--- src/rtl/prime_pkg.sv ---
// ============================================================================
// prime_pkg : shared FSM encodings and default sizing for the prime sequencer
// Revision  : 1.0
// ============================================================================
`default_nettype none

package prime_pkg;

   localparam int DEF_WIDTH    = 8;
   localparam int DEF_CNT_W    = 4;
   localparam int DEF_MAX_CAND = (1 << DEF_WIDTH) - 1;

   typedef enum logic [1:0] {
      ST_IDLE = 2'd0,
      ST_TEST = 2'd1,
      ST_EMIT = 2'd2,
      ST_DONE = 2'd3
   } state_t;

endpackage

`default_nettype wire

--- src/rtl/prime_trial_step.sv ---
// ============================================================================
// prime_trial_step : one trial-division step (square bound and divisibility)
// Revision         : 1.0
// ============================================================================
`default_nettype none

module prime_trial_step
   import prime_pkg::*;
#(
   parameter int WIDTH = DEF_WIDTH
) (
   input  logic [WIDTH-1:0] cand,
   input  logic [WIDTH-1:0] div,
   output logic             is_prime_done,
   output logic             is_divisible
);

   logic [2*WIDTH-1:0] w_div_sq;
   logic [WIDTH-1:0]   w_rem;

   // Square kept at double width so the bound test never truncates.
   assign w_div_sq      = {{WIDTH{1'b0}}, div} * {{WIDTH{1'b0}}, div};
   assign is_prime_done = (w_div_sq > {{WIDTH{1'b0}}, cand});
   assign w_rem         = (div != '0) ? (cand % div) : cand;
   assign is_divisible  = (div != '0) && (w_rem == '0);

endmodule

`default_nettype wire

--- src/rtl/prime_number_generator.sv ---
// ============================================================================
// prime_number_generator : streams the first N primes over a valid/ready port
// Revision               : 1.0
// ============================================================================
`default_nettype none

module prime_number_generator
   import prime_pkg::*;
#(
   parameter int WIDTH = DEF_WIDTH,
   parameter int CNT_W = DEF_CNT_W
) (
   input  logic             clk,
   input  logic             rst,
   input  logic             start,
   input  logic [CNT_W-1:0] max_count,
   output logic [WIDTH-1:0] prime_out,
   output logic             prime_valid,
   input  logic             prime_ready,
   output logic [CNT_W-1:0] count,
   output logic             busy,
   output logic             done,
   output logic             exhausted
);

   localparam logic [WIDTH-1:0] C_MAX_CAND = '1;
   localparam logic [WIDTH-1:0] C_FIRST    = WIDTH'(2);

   state_t           r_state;
   logic [WIDTH-1:0] r_cand;
   logic [WIDTH-1:0] r_div;
   logic [CNT_W-1:0] r_tgt;
   logic [CNT_W-1:0] r_count;
   logic [WIDTH-1:0] r_prime_out;
   logic             r_valid;
   logic             r_busy;
   logic             r_done;
   logic             r_exhausted;

   logic             w_prime_done;
   logic             w_divisible;
   logic [CNT_W-1:0] w_count_inc;
   logic             w_at_top;

   prime_trial_step #(.WIDTH(WIDTH)) u_step (
      .cand          (r_cand),
      .div           (r_div),
      .is_prime_done (w_prime_done),
      .is_divisible  (w_divisible)
   );

   assign w_count_inc = r_count + CNT_W'(1);
   assign w_at_top    = (r_cand == C_MAX_CAND);

   always_ff @(posedge clk) begin
      if (!rst) begin
         r_state     <= ST_IDLE;
         r_cand      <= '0;
         r_div       <= '0;
         r_tgt       <= '0;
         r_count     <= '0;
         r_prime_out <= '0;
         r_valid     <= 1'b0;
         r_busy      <= 1'b0;
         r_done      <= 1'b0;
         r_exhausted <= 1'b0;
      end else begin
         case (r_state)
            ST_IDLE, ST_DONE: begin
               if (start) begin
                  r_tgt       <= max_count;
                  r_count     <= '0;
                  r_exhausted <= 1'b0;
                  r_cand      <= C_FIRST;
                  r_div       <= C_FIRST;
                  if (max_count == '0) begin
                     r_state <= ST_DONE;
                     r_done  <= 1'b1;
                     r_busy  <= 1'b0;
                  end else begin
                     r_state <= ST_TEST;
                     r_done  <= 1'b0;
                     r_busy  <= 1'b1;
                  end
               end
            end
            ST_TEST: begin
               if (w_prime_done) begin
                  r_prime_out <= r_cand;
                  r_valid     <= 1'b1;
                  r_state     <= ST_EMIT;
               end else if (w_divisible) begin
                  if (w_at_top) begin
                     r_exhausted <= 1'b1;
                     r_done      <= 1'b1;
                     r_busy      <= 1'b0;
                     r_state     <= ST_DONE;
                  end else begin
                     r_cand <= r_cand + WIDTH'(1);
                     r_div  <= C_FIRST;
                  end
               end else begin
                  r_div <= r_div + WIDTH'(1);
               end
            end
            ST_EMIT: begin
               if (r_valid && prime_ready) begin
                  r_valid <= 1'b0;
                  r_count <= w_count_inc;
                  if (w_count_inc == r_tgt) begin
                     r_done  <= 1'b1;
                     r_busy  <= 1'b0;
                     r_state <= ST_DONE;
                  end else if (w_at_top) begin
                     r_exhausted <= 1'b1;
                     r_done      <= 1'b1;
                     r_busy      <= 1'b0;
                     r_state     <= ST_DONE;
                  end else begin
                     r_cand  <= r_cand + WIDTH'(1);
                     r_div   <= C_FIRST;
                     r_state <= ST_TEST;
                  end
               end
            end
            default: r_state <= ST_IDLE;
         endcase
      end
   end

   assign prime_out   = r_prime_out;
   assign prime_valid = r_valid;
   assign count       = r_count;
   assign busy        = r_busy;
   assign done        = r_done;
   assign exhausted   = r_exhausted;

endmodule

`default_nettype wire

--- config.mk ---
export PLATFORM = ihp-sg13g2
export DESIGN_NAME = prime_number_generator
export DESIGN_NICKNAME = d
export VERILOG_FILES = /design/src/rtl/prime_pkg.sv /design/src/rtl/prime_trial_step.sv /design/src/rtl/prime_number_generator.sv
export SDC_FILE = /design/constraint.sdc
export NUM_CORES = 1
export LEC_CHECK = 0
export BUFFER_PORTS_ARGS = -buffer_cell sg13g2_buf_2
export CAP_MARGIN = 30
export CORE_UTILIZATION = 31
export CTS_BUF_LIST = sg13g2_buf_4 sg13g2_buf_8
export DETAILED_ROUTE_END_ITERATION = 6
export PLACE_DENSITY_LB_ADDON = 0.2
export SLEW_MARGIN = 20
export SYNTH_ARGS = -nofsm -noshare
export SYNTH_HDL_FRONTEND = slang
export SYNTH_HIERARCHICAL = 1
export SYNTH_SLANG_ARGS = --single-unit
--- constraint.sdc ---
create_clock -name clk -period 5.7 [get_ports clk]
set_input_delay 0.285 -clock clk [delete_from_list [all_inputs] [get_ports clk]]
set_output_delay 0.285 -clock clk [all_outputs]
set_load 0.01 [all_outputs]
==> key figures, run 1 <==
Pwr
  • P_leak: 1083 nW
  • VDD IR-drop max: 5.489 mV
  • PwrDens: 235.5 mW/mm2
  • Design Power: 2.301 mW

Timing
  • Pins over their fanout limit: 0
  • Max_slew headroom: 85.66%
  • Clk_skew: 0.004456 ns
  • Final min period: 5.365 ns
  • PnR worst setup slack: 0.3345 ns
  • Max Slew Vio Count: 0
  • Hold WS: 0.2819 ns
  • Actual slew at the worst max-slew pin: 0.3595 ns
  • Final Hold Viols: 0
  • Fin crit share: 94.13%
  • Final setup viols: 0
  • FMAX: 186.4 MHz

Routing
  • Total number of vias: 5,684
  • DRT iter0 DRCs: 423
  • Routed length per instance: 24.66 um
  • Vias per cell: 6.437
  • Drt pass-1 iters: 6
  • # DRC: 0
  • Antenna viol nets, final: 0
  • Routed wire length: 21,770 um

Worst setup path
  • CP max stage delay: 0.25 ns
  • Worst EP required: 5.74 ns
  • Critical path data arrival time: 5.41 ns
  • CP Capture Type: flop
  • Most Frequent Cell on Critical Path: buf_1
  • Setup crit start kind: flop
  • Setup CP Type: reg2reg
  • Crit-path max FO: 8
  • CP max-delay cell: dfrbpq_1

Place
  • Routability cong.: 0.4918
  • DP HPWL: 17,010 um
  • Pre-CTS setup slack: -0.07823 ns
  • IO buf count: 23

Global routing
  • First-pass GRT wire length: 33,700 um
  • Congestion Overflow GR: 0
  • Initial antenna violation count: 0
  • Vias in the first global route: 5,434
  • GR Util All Layers: 7.097%
  • Largest net degree at the start of global routing: 9

Logic synthesis
  • Avg Inst Size Synth: 11.55 um2
  • Yosys warning total: 4
  • Yosys top cell area share: 21.90%
  • Cell with the most instances after synthesis: nor2_1
  • Yosys cell types: 39
  • Syn Inst Count: 736
  • Seq/Total Area, Yosys: 21.90%
  • Synth Cell Area: 0.008502 mm2
  • Largest area contributor in the synthesized netlist: dfrbpq_1
  • Synthesized flop and latch total: 38
  • Synth top area cells: dfrbpq_1 22%, o21ai_1 8.5%, nor2_1 7.7%
  • Post-synth top cells: 90 x nor2_1, 80 x o21ai_1, 75 x nand2_1
  • Top FF cell, synth: dfrbpq_1

Clock network
  • Clock tree from TritonCTS: built
  • CTS Hold Buffers Added: 0
  • Max Buffers Root-to-Sink: 2
  • Clock slew at reported path FFs: 0.03 ns
  • Latest clock arrival within the worst-skew pair: 0.17 ns
  • Root Driver: buf_8
  • H-tree depth: 3
  • Clock Sinks: 38
  • CTS Buf Count: 9

Floorplanning
  • Die Footprint: 0.04024 mm2
  • # rows: 43
  • # IOs: 24
  • Die width: 200.6 um
  • Tap Cells: 0
  • Die height: 200.6 um
  • Initial Util: 31.68%
  • Core Footprint: 0.02684 mm2

Layout
  • Nets: 891
  • Antenna diodes: 0
  • Area growth syn-to-layout: 14.92%
  • Final core utilization: 36.40%
  • Layout cell share with drive strength beyond 1: 8.834%

Hold path
  • Worst hold-check path type: reg2reg

Job
  • Max Cap Viol: 0

Outcome
  • Outcome: completed
==> layer usage <==
metal	global-route usage [%]	wire length (um)
Metal5	0	29
Metal4	0.1220	937
Metal3	11.81	9872
Metal2	16.96	10930
==> flip-flops by register name (all words and copies together), names as in the netlist <==
name,flops
r_div,8
r_state,2
r_tgt,4
busy,1
done,1
prime_valid,1
r_cand,8
exhausted,1
prime_out,8
count,4
==> worst paths after layout <==
check | startpoint | end | slack, ns | depth (start not counted)
max | r_div[7] | r_div[7] | 0.33 | 37
min | done | done | 0.28 | 2
max reg2reg | r_div[7] | r_div[7] | 0.33 | 37
min reg2reg | done | done | 0.28 | 2
==> layout by cell type, fill, tap and decap left out, drive strengths merged <==
master  instances
nor3           38
inv            37
and4            3
nand2b         23
or2            15
buf           157
o21ai          80
nand2          77
and3            7
and2           14
xnor2          27
a22oi          22
nor4           12
dfrbpq         38
a21o           21
or4             8
mux2            7
nor2           92
xor2            8
a21oi          67
or3             7
nor2b          21
nand3          24
a221oi         20
nand4          12
tiehi          38
nand3b          8
==> through the flow <==
stage               TNS, ns  instances  cell area (um2)
detailed placement  -0.3248        827             9157
floorplan                 0        773             8771
global placement          0        827             9157
finish                    0        883             9771
global route        -0.1041        883             9771
CTS                       0        842             9419
==> report_power, final <==
group	total, mW	switching [mW]	internal, mW
logic	1.66	0.986	0.675
clock network	0.195	0.0767	0.117
registers	0.445	0.0277	0.417
==> logic make-up after synthesis <==
| family | count (synthesis) | share of synthesized area, % |
|---|---|---|
| xor gates and xnor gates | 35 | 5.976 |
| AOI/OAI and AO/OA | 210 | 25.17 |
| buffers and inverters | 84 | 7.299 |
| muxes | 7 | 1.494 |
| other | 1 | 0.08537 |
| DFF | 38 | 21.90 |
| and+or+nand+nor | 361 | 38.07 |
==> final cells by class <==
type,count,area (um2)
Fill cell,1861,17070
Multi-Input combinational cell,613,6044
Sequential cell,38,1871
Timing Repair Buffer,148,1165
Tie cell,38,275.8
Clock buffer,9,212.3
Inverter,35,192.3
Clock inverter,2,10.89
==> what timing repair did <==
item / in CTS / in global routing
endpoints found under the setup margin: 7 / 20
pin swaps: 2 / 19
hold endpoints to repair: 0 / 0
cloned: 0 / 0
setup buffers: 4 / 41
gates resized for setup: 1 / 18
==> worst max-delay path: cells and delay by family, from the launching register on <==
family	cells	cell delay, ns
AO/OA/AOI/OAI	10	1.46
XOR/XNOR	1	0.14
buffers and inverters	8	0.84
flip-flops	1	0.25
multiplexers	3	0.60
AND/OR/NAND/NOR	15	1.94
Note: power is estimated with default switching activity, not from simulation.
==> inputs of run 2 (changes only) <==
--- a/config.mk
+++ b/config.mk
@@ -5,11 +5,11 @@
 export SDC_FILE = /design/constraint.sdc
 export NUM_CORES = 1
 export LEC_CHECK = 0
-export BUFFER_PORTS_ARGS = -buffer_cell sg13g2_buf_2
 export CAP_MARGIN = 30
 export CORE_UTILIZATION = 31
 export CTS_BUF_LIST = sg13g2_buf_4 sg13g2_buf_8
 export DETAILED_ROUTE_END_ITERATION = 6
+export DONT_BUFFER_PORTS = 1
 export PLACE_DENSITY_LB_ADDON = 0.2
 export SLEW_MARGIN = 20
 export SYNTH_ARGS = -nofsm -noshare
==> run 2 against run 1 <==
- sequential power increased by 2%
- worst setup slack got worse by 0.031 ns
- global-route usage decreased by 0.16 points
- count of clock-buffer cells in the layout unchanged
- routed wire length decreased by 1.6%
- sequential cell count unchanged
- fmax decreased by 0.58%
- critical endpoint is now r_cand[4]
- clock skew decreased by 0.0016 ns
- utilization decreased by 1.1 points
- non-clock buffer count decreased by 33
- hold slack got worse by 0.076 ns
- highest routed layer is now Metal4
==> key figures, run 2 (same netlist as run 1, synthesis figures left out) <==
Worst setup path
  • Worst Reg-to-Reg Cells: 34 (-8.1%)
  • CP max stage delay: 0.26 ns (about the same)
  • Most Frequent Cell on Critical Path: o21ai_1
  • Critical path data arrival time: 5.45 ns (+0.04 ns)
  • CP Capture Type: flop
  • Crit-path max FO: 8 (unchanged)
  • WP depth: 34 (-8.1%)
  • CP delay by family, top: compound AO/OA/AOI/OAI gates
  • Setup crit start kind: flop
  • Worst Path Buf+Inv: 4 (-4)
  • Worst EP required: 5.76 ns (+0.02 ns)
  • CP max-delay cell: or4_1
  • Setup CP Type: reg2reg

Place
  • IO buf count: 0 (-100%)
  • Routability cong.: 0.4952 (+0.69%)
  • DP HPWL: 16,900 um (-0.64%)
  • Placed insts: 807 (-2.4%)

Routing
  • # DRC: 0 (unchanged)
  • Drt pass-1 iters: 4 (-2)
  • Routed wire length: 21,430 um (-1.6%)
  • Vias per cell: 6.561 (+1.9%)
  • Metal4 WL: 1015 um (+8.3%)
  • Metal3 wire length: 9522 um (-3.5%)
  • Routed length per instance: 25.21 um (+2.2%)
  • WL Metal2: 10,890 um (-0.41%)
  • Antenna viol nets, final: 0 (unchanged)
  • DRT iter0 DRCs: 346 (-18%)
  • Total number of vias: 5,577 (-1.9%)

Global routing
  • Largest net degree at the start of global routing: 15 (+6)
  • Initial antenna violation count: 0 (unchanged)
  • First-pass GRT wire length: 33,160 um (-1.6%)
  • GR Util All Layers: 6.935% (-0.16 points)
  • Congestion Overflow GR: 0 (unchanged)
  • Vias in the first global route: 5,324 (-2.0%)

Outcome
  • Outcome: completed

Timing
  • Pins over their fanout limit: 0 (unchanged)
  • Fin crit share: 94.68% (+0.55 points)
  • Final min period: 5.397 ns (+0.03148 ns)
  • Max Slew Vio Count: 0 (unchanged)
  • Max_slew headroom: 85.95% (+0.29 points)
  • Final Hold Viols: 0 (unchanged)
  • Actual slew at the worst max-slew pin: 0.3523 ns (-0.007228 ns)
  • FMAX: 185.3 MHz (-0.58%)
  • Clk_skew: 0.002886 ns (-0.001570 ns)
  • Final setup viols: 0 (unchanged)

Floorplanning
  • Die Footprint: 0.04024 mm2 (unchanged)
  • Tap Cells: 0 (unchanged)
  • Die height: 200.6 um (unchanged)
  • Initial Util: 31.68% (unchanged)
  • Core Footprint: 0.02684 mm2 (unchanged)
  • # IOs: 24 (unchanged)
  • # rows: 43 (unchanged)
  • Die width: 200.6 um (unchanged)

Pwr
  • P_leak: 1102 nW (+1.7%)
  • PwrDens: 243.5 mW/mm2 (+3.4%)
  • Design Power: 2.305 mW (+0.21%)
  • VDD IR-drop max: 7.642 mV (+39%)

Clock network
  • Latest clock arrival within the worst-skew pair: 0.17 ns (about the same)
  • Clock tree from TritonCTS: built
  • Max Buffers Root-to-Sink: 2 (unchanged)
  • Clock slew at reported path FFs: 0.03 ns (about the same)
  • Root Driver: buf_8
  • CTS Buf Count: 9 (unchanged)
  • H-tree depth: 3 (unchanged)
  • Clock Sinks: 38 (unchanged)

Hold path
  • Hold Path Stages: 2 (unchanged)
  • Worst hold-check path type: in2reg

Layout
  • Commonest non-fill, non-tap cell in the layout: buf_1
  • Layout cell share with drive strength beyond 1: 5.529% (-3.3 points)
  • Area growth syn-to-layout: 11.33%
  • Final non-filler cell total: 850 (-3.7%)
  • Nets: 858 (-3.7%)
  • Most frequent cells in the layout: 101 x buf_1, 88 x nor2_1, 80 x o21ai_1
  • Antenna diodes: 0 (unchanged)

Job
  • Max Cap Viol: 0 (unchanged)
==> run 2: layout make-up <==
cell class	count	area (um2)
fillers	1862	17370
multi-input cells	613	6035
flip-flops and latches	38	1865
repair buffers	115	876.4
tie cells	38	275.8
clock buffers	9	212.3
inverters	35	190.5
clock inverters	2	10.89
==> run 2: path summary, 6_finish.rpt <==
check	startpoint	slack [ns]	end
setup / recovery	r_div[7]	0.30	r_cand[4]
hold / removal	rst	0.21	r_div[3]
hold reg to reg	r_tgt[3]	0.31	r_tgt[3]
setup reg to reg	r_div[7]	0.30	r_cand[4]
==> run 2: repair_timing <==
item | in CTS | in global routing
endpoints found under the hold margin | 0 | 0
setup endpoints to repair | 4 | 20
gates cloned | 0 | 0
resized for setup | 0 | 12
pin swaps | 1 | 21
setup buffers | 1 | 31
hold buffers | 0 | 0
==> run 2: through the flow <==
stage / hold slack (ns) / setup TNS, ns / setup slack (ns) / utilization [%] / area (um2)
finish: 0.2058 / 0 / 0.3030 / 35.27 / 9466
global route: 0.2083 / -1.018 / -0.1096 / 35.27 / 9466
CTS: 0.2123 / 0 / 0.05673 / 34.26 / 9195
detailed placement: 0.3040 / 0 / 0.006708 / 33.40 / 8965
global placement: 0.2974 / 0 / 0.2002 / 33.40 / 8965
floorplan: 0.2857 / 0 / 0.5579 / - / 8771
==> run 2: power by group <==
part | total (mW) | internal, mW | switching, mW
combinational | 1.66 | 0.674 | 0.988
clock | 0.191 | 0.117 | 0.0733
sequential | 0.452 | 0.416 | 0.0358
==> run 2: routing by layer <==
| layer | share of wire (%) | vias up | track usage, % |
|---|---|---|---|
| Metal1 | - | 2801 | - |
| Metal2 | 51 | 2574 | 16.74 |
| Metal3 | 44 | 202 | 11.38 |
| Metal4 | 4.7 | 0 | 0.1553 |
| Metal5 | 0 | - | 0 |
